$ cat config.mk
export PLATFORM = ihp-sg13g2
export DESIGN_NAME = dac_write_sequencer
export DESIGN_NICKNAME = d
export VERILOG_FILES = /design/src/rtl/dac_write_sequencer.sv
export SDC_FILE = /design/constraint.sdc
export NUM_CORES = 1
export LEC_CHECK = 0
export ABC_AREA = 1
export ABC_CLOCK_PERIOD_IN_PS = 1900
export BUFFER_PORTS_ARGS = -buffer_cell sg13g2_buf_2
export CORE_AREA = 20 20 144 177
export CTS_CLUSTER_DIAMETER = 50
export DETAILED_ROUTE_END_ITERATION = 6
export DIE_AREA = 0 0 164 197
export GPL_TIMING_DRIVEN = 0
export PLACE_DENSITY = 0.73
export SLEW_MARGIN = 20
export SYNTH_ARGS = -nofsm -noshare
export SYNTH_HDL_FRONTEND = slang
export SYNTH_SLANG_ARGS = --single-unit
$ cat constraint.sdc
create_clock -name clk -period 1.9 [get_ports clk]
set_input_delay 0.285 -clock clk [delete_from_list [all_inputs] [get_ports clk]]
set_output_delay 0.285 -clock clk [all_outputs]
set_load 0.02 [all_outputs]
$ cat src/rtl/dac_write_sequencer.sv
// Timed DAC write engine: sample FIFO feeding a CS/WR/LDAC strobe sequencer, one write per update tick.
// Optional build macro DAC_OFFSET_BINARY_EN converts two's-complement samples to offset binary (MSB inverted).
module dac_write_sequencer #(
  parameter int FIFO_DEPTH = 4,
  parameter int SETUP_CYC  = 2,
  parameter int WR_CYC     = 2,
  parameter int HOLD_CYC   = 1,
  parameter int LDAC_CYC   = 2
) (
  input  logic        clk,
  input  logic        reset,
  input  logic [15:0] sample_data,
  input  logic        sample_valid,
  output logic        sample_ready,
  input  logic        update_tick,
  input  logic        stat_clr,
  output logic [15:0] dac_data,
  output logic        dac_cs_n,
  output logic        dac_wr_n,
  output logic        dac_ldac_n,
  output logic        dac_clr_n,
  output logic        busy,
  output logic [15:0] underrun_cnt,
  output logic        tick_overrun
);

  localparam int AW = $clog2(FIFO_DEPTH);
  localparam int MaxSw = (SETUP_CYC > WR_CYC) ? SETUP_CYC : WR_CYC;
  localparam int MaxHl = (HOLD_CYC > LDAC_CYC) ? HOLD_CYC : LDAC_CYC;
  localparam int MaxCyc = (MaxSw > MaxHl) ? MaxSw : MaxHl;
  localparam int CW = (MaxCyc < 2) ? 1 : $clog2(MaxCyc);

  localparam logic [AW:0]   PtrOne = 1;
  localparam logic [CW-1:0] CntOne = 1;

`ifdef DAC_OFFSET_BINARY_EN
  localparam logic [15:0] DataXor = 16'h8000;
`else
  localparam logic [15:0] DataXor = 16'h0000;
`endif

  typedef enum logic [2:0] {
    IDLE,
    SETUP,
    WRITE,
    HOLD,
    LOAD
  } seqState_e;

  logic [15:0] mem_q [FIFO_DEPTH];
  logic [AW:0] wrPtr_q, wrPtr_d;
  logic [AW:0] rdPtr_q, rdPtr_d;
  logic        fifoFull;
  logic        fifoEmpty;
  logic        push;
  logic        pop;
  logic [15:0] fifoHead;

  seqState_e   state_q;
  logic [CW-1:0] cnt_q;
  logic [15:0] data_q;
  logic        csN_q, wrN_q, ldacN_q, clrN_q, busy_q;
  logic [15:0] underrun_q;
  logic        overrun_q;

  // Extra pointer MSB distinguishes full from empty when the index bits match.
  assign fifoEmpty = (wrPtr_q == rdPtr_q);
  assign fifoFull  = (wrPtr_q[AW] != rdPtr_q[AW]) && (wrPtr_q[AW-1:0] == rdPtr_q[AW-1:0]);
  assign fifoHead  = mem_q[rdPtr_q[AW-1:0]];

  assign sample_ready = !fifoFull;
  assign push = sample_valid && !fifoFull;
  assign pop  = (state_q == IDLE) && update_tick && !fifoEmpty;

  always_comb begin
    wrPtr_d = push ? (wrPtr_q + PtrOne) : wrPtr_q;
    rdPtr_d = pop  ? (rdPtr_q + PtrOne) : rdPtr_q;
  end

  always_ff @(posedge clk) begin
    if (push) begin
      mem_q[wrPtr_q[AW-1:0]] <= sample_data;
    end
  end

  always_ff @(posedge clk or posedge reset) begin
    if (reset) begin
      wrPtr_q <= '0;
      rdPtr_q <= '0;
    end else begin
      wrPtr_q <= wrPtr_d;
      rdPtr_q <= rdPtr_d;
    end
  end

  // Each state reloads the shared down-counter with its width minus one on entry.
  always_ff @(posedge clk or posedge reset) begin
    if (reset) begin
      state_q <= IDLE;
      cnt_q   <= '0;
      data_q  <= DataXor;
      csN_q   <= 1'b1;
      wrN_q   <= 1'b1;
      ldacN_q <= 1'b1;
      clrN_q  <= 1'b0;
      busy_q  <= 1'b0;
    end else begin
      clrN_q <= 1'b1;
      case (state_q)
        IDLE: begin
          if (pop) begin
            state_q <= SETUP;
            cnt_q   <= CW'(SETUP_CYC - 1);
            data_q  <= fifoHead ^ DataXor;
            csN_q   <= 1'b0;
            busy_q  <= 1'b1;
          end
        end
        SETUP: begin
          if (cnt_q == '0) begin
            state_q <= WRITE;
            cnt_q   <= CW'(WR_CYC - 1);
            wrN_q   <= 1'b0;
          end else begin
            cnt_q <= cnt_q - CntOne;
          end
        end
        WRITE: begin
          if (cnt_q == '0) begin
            state_q <= HOLD;
            cnt_q   <= CW'(HOLD_CYC - 1);
            wrN_q   <= 1'b1;
          end else begin
            cnt_q <= cnt_q - CntOne;
          end
        end
        HOLD: begin
          if (cnt_q == '0) begin
            state_q <= LOAD;
            cnt_q   <= CW'(LDAC_CYC - 1);
            csN_q   <= 1'b1;
            ldacN_q <= 1'b0;
          end else begin
            cnt_q <= cnt_q - CntOne;
          end
        end
        LOAD: begin
          if (cnt_q == '0) begin
            state_q <= IDLE;
            ldacN_q <= 1'b1;
            busy_q  <= 1'b0;
          end else begin
            cnt_q <= cnt_q - CntOne;
          end
        end
        default: begin
          state_q <= IDLE;
          csN_q   <= 1'b1;
          wrN_q   <= 1'b1;
          ldacN_q <= 1'b1;
          busy_q  <= 1'b0;
        end
      endcase
    end
  end

  // A clear in the same cycle as an underrun or overrun event takes priority.
  always_ff @(posedge clk or posedge reset) begin
    if (reset) begin
      underrun_q <= '0;
      overrun_q  <= 1'b0;
    end else if (stat_clr) begin
      underrun_q <= '0;
      overrun_q  <= 1'b0;
    end else begin
      if ((state_q == IDLE) && update_tick && fifoEmpty && (underrun_q != 16'hFFFF)) begin
        underrun_q <= underrun_q + 16'd1;
      end
      if ((state_q != IDLE) && update_tick) begin
        overrun_q <= 1'b1;
      end
    end
  end

  assign dac_data     = data_q;
  assign dac_cs_n     = csN_q;
  assign dac_wr_n     = wrN_q;
  assign dac_ldac_n   = ldacN_q;
  assign dac_clr_n    = clrN_q;
  assign busy         = busy_q;
  assign underrun_cnt = underrun_q;
  assign tick_overrun = overrun_q;

endmodule

==> metrics.cfg, run 1 <==
[outcome]
status = finished, violations left
failed_checks = max-fanout violations

[hold_path]
min_path_type = input pin to flop

[pwr]
power_density_mw_per_mm2 = 783
p_total_mw = 8.96
ir_drop_v = 0.0186
power.leakage_nw = 519

[detailed_routing]
antenna_left = 0
routed.top_layer = Metal5
route.metal3.wl_um = 8000
drcViolationCount = 0
drt_iter0_drc = 300
wl_metal2_um = 11000
routed_wl_um = 20200
drt-wirelength-per-cell_um = 27.3
drt_pass1_iterations = 5
wl_metal4_um = 1180
vias = 4442
viasPerCell = 6.00

[clocking]
cts_root_buf = buf_8
cts_tree = done
clock-sinks = 112
clkTransAtPathRegs_ps = 30
clkLatencyLatePin_ps = 310
h-tree-depth = 4
cts_max_path_buffers = 2
cts_hold_buf = 0
numCtsBuffers = 17

[critical_path]
crit_fanout = 8
critPathKind = flop to flop
critPathArrivalTime_ps = 1950
crit_path_end_kind = flop
worst_setup_path_start_kind = flop
required_ps = 2080

[finish]
utilization_pct = 61.1
drive_gt1_share_pct = 14.9
area_growth_pct = 22.5
antenna_cells = 0
layout_commonest_cell = dfrbpq_1
layout.cells.non_filler = 740
fin_nets = 763
fill_cells = 992
layout_common_cells = dfrbpq_1 (110), nand2_1 (90), o21ai_1 (79)

[logic_synthesis]
synth_area_per_cell_um2 = 16.8
netlist_area_mm2 = 0.00934
synth-seq-area-share_pct = 58.7
ys_ff_latch = 112
synth_cell_types = 25
syn_inst = 555
ys_warn_count = 1

[grt]
grt_pass1_vias = 4314
grt_usage_pct = 8.52
grt_overflow = 0
grt_pass1_wl_um = 30300
grt_antenna_before_repair = 0
grt_start_max_net_pins = 17

[floorplanning]
ios = 60
die_h_um = 197
dieArea_mm2 = 0.0323
start_util_pct = 49.9
fp.dieW_um = 164
nWellTaps = 0
coreArea_mm2 = 0.0187
fp-row-count = 40

[timing]
final_max_slew_viol_count = 0
fanout_violations = 1
relSlewSlack_pct = 88.6
finalCritPeriodShare_pct = 93.4
setup_ws_ps = 126
fin_setup_tns_ps = 0
setup_viol = 0
fmax_ghz = 0.564
hold_viol = 0
layout_min_cycle_time_ps = 1770
worstMarginPinSlew_ps = 287
skew_ps = 12.5

[placed_design]
place_ws_ps = -312
place_congestion = 0.490
hpwl_um = 15400
place_inst = 711
portBuffers = 58

[flow_run]
drv_cap = 0

worst paths after layout:
kind,from,end,slack [ps],cells past startpoint
setup reg to reg,underrun_cnt[0]$_DFFE_PP0P_,underrun_cnt[5]$_DFFE_PP0P_,130,13
hold / removal,update_tick,tick_overrun$_DFFE_PP0P_,190,3
min in group asynchronous,reset,dac_data[6]$_DFFE_PP0P_,460,3
hold reg to reg,mem_q[0][8]$_DFFE_PP_,mem_q[0][8]$_DFFE_PP_,290,2
setup / recovery,underrun_cnt[0]$_DFFE_PP0P_,underrun_cnt[5]$_DFFE_PP0P_,130,13
max in group asynchronous,reset,wrPtr_q[1]$_DFFE_PP0P_,920,5
final cells by class:
cell class	count	area [µm²]	area share [%]
flip-flops and latches	112	5490	48.0
multi-input cells	369	3380	29.5
repair buffers	104	878	7.68
clock buffers	17	749	6.55
tie cells	65	472	4.12
inverters	45	245	2.14
plain buffers	28	227	1.98
state kept, by name (all words and copies together), names as in the netlist, 3 cells and up:
name and flops:
state_q 3, rdPtr_q 3, underrun_cnt 16, wrPtr_q 3, mem_q 64, dac_data 16
timing repair:
item / 4_1_cts / 5_1_grt
resized for setup: 3 / 5
pin swaps: 6 / 5
setup endpoints to repair: 15 / 20
setup buffers: 7 / 5
layer usage:
metal   up-vias  GRT usage, %
Metal5        -             0
Metal4        4         0.235
Metal3      173          12.1
Metal2     2019          22.8
Metal1     2246             -
critical path, stage by stage (launching register included):
cell and delay (ps):
dfrbpq_2 220, nand2_2 80, nor3_2 110, nand4_1 100, buf_2 110, nor3_2 100, nand4_1 180, nor3_2 140
nand3_1 150, nand2_2 100, buf_4 110, buf_4 110, nand3_1 100, nand2_2 50
synth_stat cells:
| cell | instances | area share, % |
|---|---|---|
| nor4_1 | 1 | 0.12 |
| buf_4 | 1 | 0.16 |
| a21o_1 | 12 | 1.6 |
| nand4_1 | 3 | 0.35 |
| nor2_1 | 30 | 2.3 |
| nand2_1 | 90 | 7.0 |
| a22oi_1 | 15 | 1.7 |
| a21oi_1 | 21 | 2.0 |
| buf_8 | 1 | 0.25 |
| nand3b_1 | 1 | 0.14 |
| xor2_1 | 1 | 0.16 |
| dfrbpq_1 | 112 | 59 |
| a221oi_1 | 2 | 0.31 |
| tiehi | 1 | 0.078 |
| o21ai_1 | 79 | 7.7 |
| inv_1 | 45 | 2.6 |
| nor2b_1 | 6 | 0.58 |
| nand2b_1 | 25 | 2.4 |
| nand3_1 | 30 | 2.9 |
| xnor2_1 | 7 | 1.1 |
| nor3_1 | 15 | 1.5 |
| buf_1 | 26 | 2.0 |
| nor3_2 | 3 | 0.52 |
| mux2_1 | 5 | 0.97 |
| nand2_2 | 23 | 2.7 |
per-stage QoR:
step	hold WS (ps)	instance area (µm²)
2_1_floorplan	266	9810
3_3_place_gp	275	10300
3_5_place_dp	279	10600
4_1_cts	178	11400
5_1_grt	189	11400
6_report	186	11400
kinds of logic after synthesis:
kind of cell / Yosys count / synth area share, %
AO/OA/AOI/OAI: 129 / 13.4
XOR/XNOR: 8 / 1.24
buffers and inverters: 73 / 5.05
flip-flops: 112 / 58.7
multiplexers: 5 / 0.971
other: 1 / 0.0777
AND/OR/NAND/NOR: 227 / 20.5
power breakdown:
group	total (mW)	internal (mW)	switching [mW]
logic	2.27	0.862	1.40
clock network	1.91	1.26	0.645
registers	4.78	4.48	0.300
(Power assumes the default switching activity.)
==> inputs of run 2 (changes only) <==
- ABC_CLOCK_PERIOD_IN_PS: 1900 -> 2300
- CORE_AREA: 20 20 144 177 -> 22 22 146 179
- DIE_AREA: 0 0 164 197 -> 0 0 168 201
- clock period: 1.9 -> 2.3 ns (I/O delays scaled with it)
==> run 2 against run 1 <==
Against the previous run: the run still ends with max-fanout violations unresolved; combinational power shrank 18%; fmax shrank 19%; clock-buffer cell count is the same; die area grew 4.5%; power shrank 17%; via count shrank 2.1%; non-clock buffer count shrank 9.
==> metrics.cfg, run 2 (synthesis gave the netlist of run 1 again) <==
[placed_design]
portBuffers = 58
hpwl_um = 15200
place_congestion = 0.510
place_ws_ps = 108
place_inst = 711
placed_area_mm2 = 0.0106

[timing]
layout_min_cycle_time_ps = 2200
relSlewSlack_pct = 85.4
fin_setup_tns_ps = 0
worstMarginPinSlew_ps = 367
skew_ps = 4.65
hold_viol = 0
fmax_ghz = 0.454
holdWs_ps = 257
setup_ws_ps = 96.1
setup_viol = 0
finalCritPeriodShare_pct = 95.8
fanout_violations = 1
final_max_slew_viol_count = 0

[critical_path]
crit_fanout = 8
required_ps = 2480
worst_path_max_delay_cell = dfrbpq_1
crit_path_end_kind = flop
reg2reg_depth = 15
max_stage_delay_ps = 240
crit_chain = nand2_2 -> nor3_2 -> nand4_1 -> buf_2 -> nor3_2 -> nand4_1 -> buf_4 -> nor3_2 -> nand3_1 -> nand2_2 -> nand2_2 -> buf_8 -> buf_1 -> nand2_2 -> nand2_2
cp_common_cell = nand2_2
critPathLaunch = underrun_cnt[0]$_DFFE_PP0P_
r2r_start = underrun_cnt[0]$_DFFE_PP0P_
critPathArrivalTime_ps = 2380
critPathKind = flop to flop
worst_setup_path_start_kind = flop

[detailed_routing]
drt_iter0_drc = 245
vias = 4349
drt-wirelength-per-cell_um = 27.3
drcViolationCount = 0
drt_pass1_iterations = 4
viasPerCell = 5.95
routed_wl_um = 19900
antenna_left = 0

[clocking]
numCtsBuffers = 17
cts_max_path_buffers = 2
h-tree-depth = 4
clkTransAtPathRegs_ps = 30
clock-sinks = 112
clkLatencyLatePin_ps = 300
cts_root_buf = buf_8
cts_tree = done

[flow_run]
drv_cap = 0

[grt]
grt_overflow = 0
grt_start_max_net_pins = 17
grt_antenna_before_repair = 0
grt_usage_pct = 8.20
grt_pass1_vias = 4396
grt_pass1_wl_um = 30400

[finish]
layout.cells.non_filler = 731
fin_area_mm2 = 0.0114
fin_nets = 754
layout_common_cells = dfrbpq_1 (112), nand2_1 (90), o21ai_1 (79)
drive_gt1_share_pct = 14.4
multi_input_area_mm2 = 0.00337
largest_reg_flops = 64
area_growth_pct = 21.6
fill_cells = 1031
antenna_cells = 0
regArea_mm2 = 0.00549
layout_commonest_cell = dfrbpq_1

[hold_path]
hold_depth = 3
min_path_type = input pin to flop
min_from = update_tick

[outcome]
status = finished, violations left
failed_checks = max-fanout violations

[floorplanning]
fp.dieW_um = 168
fp-row-count = 41
die_h_um = 201
ios = 60
start_util_pct = 48.7
nWellTaps = 0
dieArea_mm2 = 0.0338
coreArea_mm2 = 0.0192

[pwr]
ir_drop_v = 0.00810
power.leakage_nw = 553
power_density_mw_per_mm2 = 651

## run 2: stage by stage
stage,power (mW),util (%)
3_3_place_gp,5.65,53.8
2_1_floorplan,5.11,-
5_1_grt,7.75,59.2
6_report,7.39,59.2
4_1_cts,7.42,59.0
3_5_place_dp,5.83,55.1
## run 2: final cells by class
type | instances | area share [%]
Clock buffer | 17 | 6.60
Timing Repair Buffer | 95 | 7.08
Sequential cell | 112 | 48.3
Buffer | 28 | 2.00
Multi-Input combinational cell | 369 | 29.7
Tie cell | 65 | 4.15
Inverter | 45 | 2.16
## run 2: where the power goes
part	switching [mW]	internal [mW]
clock	0.529	1.04
sequential	0.255	3.70
combinational	1.16	0.704
total	1.94	5.45
## run 2: worst paths after layout
check / end / slack, ps
setup / recovery: underrun_cnt[3]$_DFFE_PP0P_ / 100
hold / removal: tick_overrun$_DFFE_PP0P_ / 260
setup reg to reg: underrun_cnt[3]$_DFFE_PP0P_ / 100
hold reg to reg: wrPtr_q[2]$_DFFE_PP0P_ / 280
max in group asynchronous: dac_data[0]$_DFFE_PP0P_ / 1140
min in group asynchronous: underrun_cnt[8]$_DFFE_PP0P_ / 320
## run 2: repair_timing
action                     CTS  global route
setup buffers                0             3
hold buffers                 0             0
setup endpoints to repair    0            10
gates resized for setup      0             0
## run 2: per-layer routing
layer / vias up / wire length, µm / GRT usage [%]
Metal1: 2227 / - / -
Metal2: 1961 / 10400 / 21.8
Metal3: 161 / 7990 / 11.5
Metal4: 0 / 1520 / 1.00
Metal5: - / 0 / 0
## run 2: critical path, delay by kind of cell (launching register included)
kind,cells,cell delay [ps]
and+or+nand+nor,11,1300
buffers and inverters,4,550
DFF,1,240
==> inputs of run 3 (changes only) <==
- CAP_MARGIN: unset -> 30
- CORE_AREA: 22 22 146 179 -> 22 22 170 209
- DIE_AREA: 0 0 168 201 -> 0 0 192 231
- GPL_TIMING_DRIVEN: 0 -> unset
- PLACE_DENSITY: 0.73 -> 0.55
==> run 3 against run 2 <==
Against the previous run: the flow still finishes with violations (max-fanout violations); clock skew rose by 3.3 ps; largest cell class unchanged; global-route usage shrank 2.8 points; sequential share of layout area grew 0.45 points; sequential cell count is the same; largest power group unchanged.
==> metrics.cfg, run 3 (synthesis gave the netlist of run 1 again) <==
[outcome]
status = finished, violations left
failed_checks = max-fanout violations

[hold_path]
min_from = update_tick
min_path_type = input pin to flop

[critical_path]
r2r_start = underrun_cnt[0]$_DFFE_PP0P_
critPathArrivalTime_ps = 2250
crit_fanout = 8
r2r-end = underrun_cnt[3]$_DFFE_PP0P_
worst_setup_path_start_kind = flop
critPathKind = flop to flop
reg2reg_depth = 13
required_ps = 2480
crit_path_end_kind = flop
reg2reg_slack_ps = 230
critPathCapture = underrun_cnt[3]$_DFFE_PP0P_
critPathLaunch = underrun_cnt[0]$_DFFE_PP0P_

[timing]
fin_setup_tns_ps = 0
fanout_violations = 1
setup_viol = 0
fmax_ghz = 0.482
final_max_slew_viol_count = 0
hold_viol = 0
rsz0062_at_grt = false
relSlewSlack_pct = 81.8
layout_min_cycle_time_ps = 2070
finalCritPeriodShare_pct = 90.1
skew_ps = 7.97
worstMarginPinSlew_ps = 456

[detailed_routing]
drt_pass1_iterations = 4
drt-wirelength-per-cell_um = 24.2
viasPerCell = 5.67
drcViolationCount = 0
wl_metal2_um = 9340
wl_metal4_um = 123
vias = 4080
routed_wl_um = 17400
drt_iter0_drc = 173
route.metal3.wl_um = 7950
antenna_left = 0

[grt]
grt_pass1_wl_um = 27300
grt_start_max_net_pins = 17
grt_antenna_before_repair = 0
grt_usage_pct = 5.39
grt_pass1_vias = 4234
grt_overflow = 0

[pwr]
ir_drop_v = 0.00949
combPwrFrac_pct = 23.4
power_density_mw_per_mm2 = 644
swShare_pct = 25.1
p_clk_share_pct = 21.8
power.leakage_nw = 1060
switchingPower_mw = 1.82
pwr-share-seq_pct = 54.8
cellInternalPower_mw = 5.43

[placed_design]
placed_area_mm2 = 0.0105
place_congestion = 0.497
portBuffers = 59
place_inst = 700
hpwl_um = 13300

[finish]
utilization_pct = 41.1
largest_reg_flops = 64
drive_gt1_share_pct = 14.6
layout_common_cells = dfrbpq_1 (112), nand2_1 (90), o21ai_1 (79)
fill_cells = 1728
layout.cells.non_filler = 720
layout_commonest_cell = dfrbpq_1
area_growth_pct = 20.5
antenna_cells = 0
fin_area_mm2 = 0.0113
fin_nets = 743

[floorplanning]
dieArea_mm2 = 0.0444
die_h_um = 231
coreArea_mm2 = 0.0274
fp.dieW_um = 192
ios = 60
nWellTaps = 0
fp-row-count = 49
start_util_pct = 34.1

[clocking]
numCtsBuffers = 17
clkTransAtPathRegs_ps = 30
cts_max_path_buffers = 2
clkLatencyLatePin_ps = 300
h-tree-depth = 4
clock-sinks = 112
cts_root_buf = buf_8
postCtsResizedCells = 0
cts_tree = done

[flow_run]
drv_cap = 0

-- run 3: cell count changes in the layout (fill, tap and decap cells not counted), sizes merged --
cell  before  now
buf      140  129
-- run 3: repair_timing --
item | in CTS | in global routing
setup buffers | 0 | 3
setup endpoints to repair | 0 | 8
endpoints found under the hold margin | 0 | 0
hold buffers | 0 | 0
-- run 3: final cells by class --
type	instances	area [µm²]	share of cell area, %
clock buffer	17	749	6.66
inverter	45	245	2.18
timing repair buffer	112	925	8.22
multi-input combinational	369	3370	30.0
sequential	112	5490	48.8
tie	65	472	4.19
-- run 3: metrics by stage --
step                      hold slack, ps  setup slack [ps]  power (mW)
final                                263               227        7.25
after floorplan                      266               617        5.11
after global routing                 249              7.54        7.61
after global placement               275               279        5.66
after detailed placement             279               179        5.70
after CTS                            239               160        7.30
-- run 3: critical path, cell delays in order, from the launching register on --
cell and delay [ps]:
dfrbpq_1 240, nand2_2 90, nor3_2 130, nand4_1 130, buf_2 110, nor3_2 130, nand4_1 220, nor3_2 150
nand3_1 140, nand2_2 70, buf_1 140, buf_1 210, nand3_1 140, nand2_2 60
-- run 3: worst min-delay path by stage --
stage | endpoint | slack, ps | cells past startpoint
floorplan | rdPtr_q[2]$_DFFE_PP0P_ | 270 | 1
global placement | mem_q[1][1]$_DFFE_PP_ | 270 | 2
detailed placement | mem_q[0][14]$_DFFE_PP_ | 280 | 2
CTS | tick_overrun$_DFFE_PP0P_ | 240 | 3
global route | tick_overrun$_DFFE_PP0P_ | 250 | 3
finish | tick_overrun$_DFFE_PP0P_ | 260 | 3
-- run 3: power groups by stage --
stage | clock network (mW) | logic [mW] | registers, mW
after detailed placement | 0 | 1.71 | 4.00
after global placement | 0 | 1.67 | 3.98
after global routing | 1.68 | 1.90 | 4.03
after floorplan | 0 | 1.13 | 3.98
after CTS | 1.62 | 1.71 | 3.97
final | 1.58 | 1.70 | 3.97
-- run 3: per-layer routing --
metal	GRT usage (%)	share of wire (%)	vias to the layer above
Metal5	0	0	-
Metal2	13.1	54	1852
Metal3	8.83	46	36
Metal4	0	0.71	0
Metal1	-	-	2192
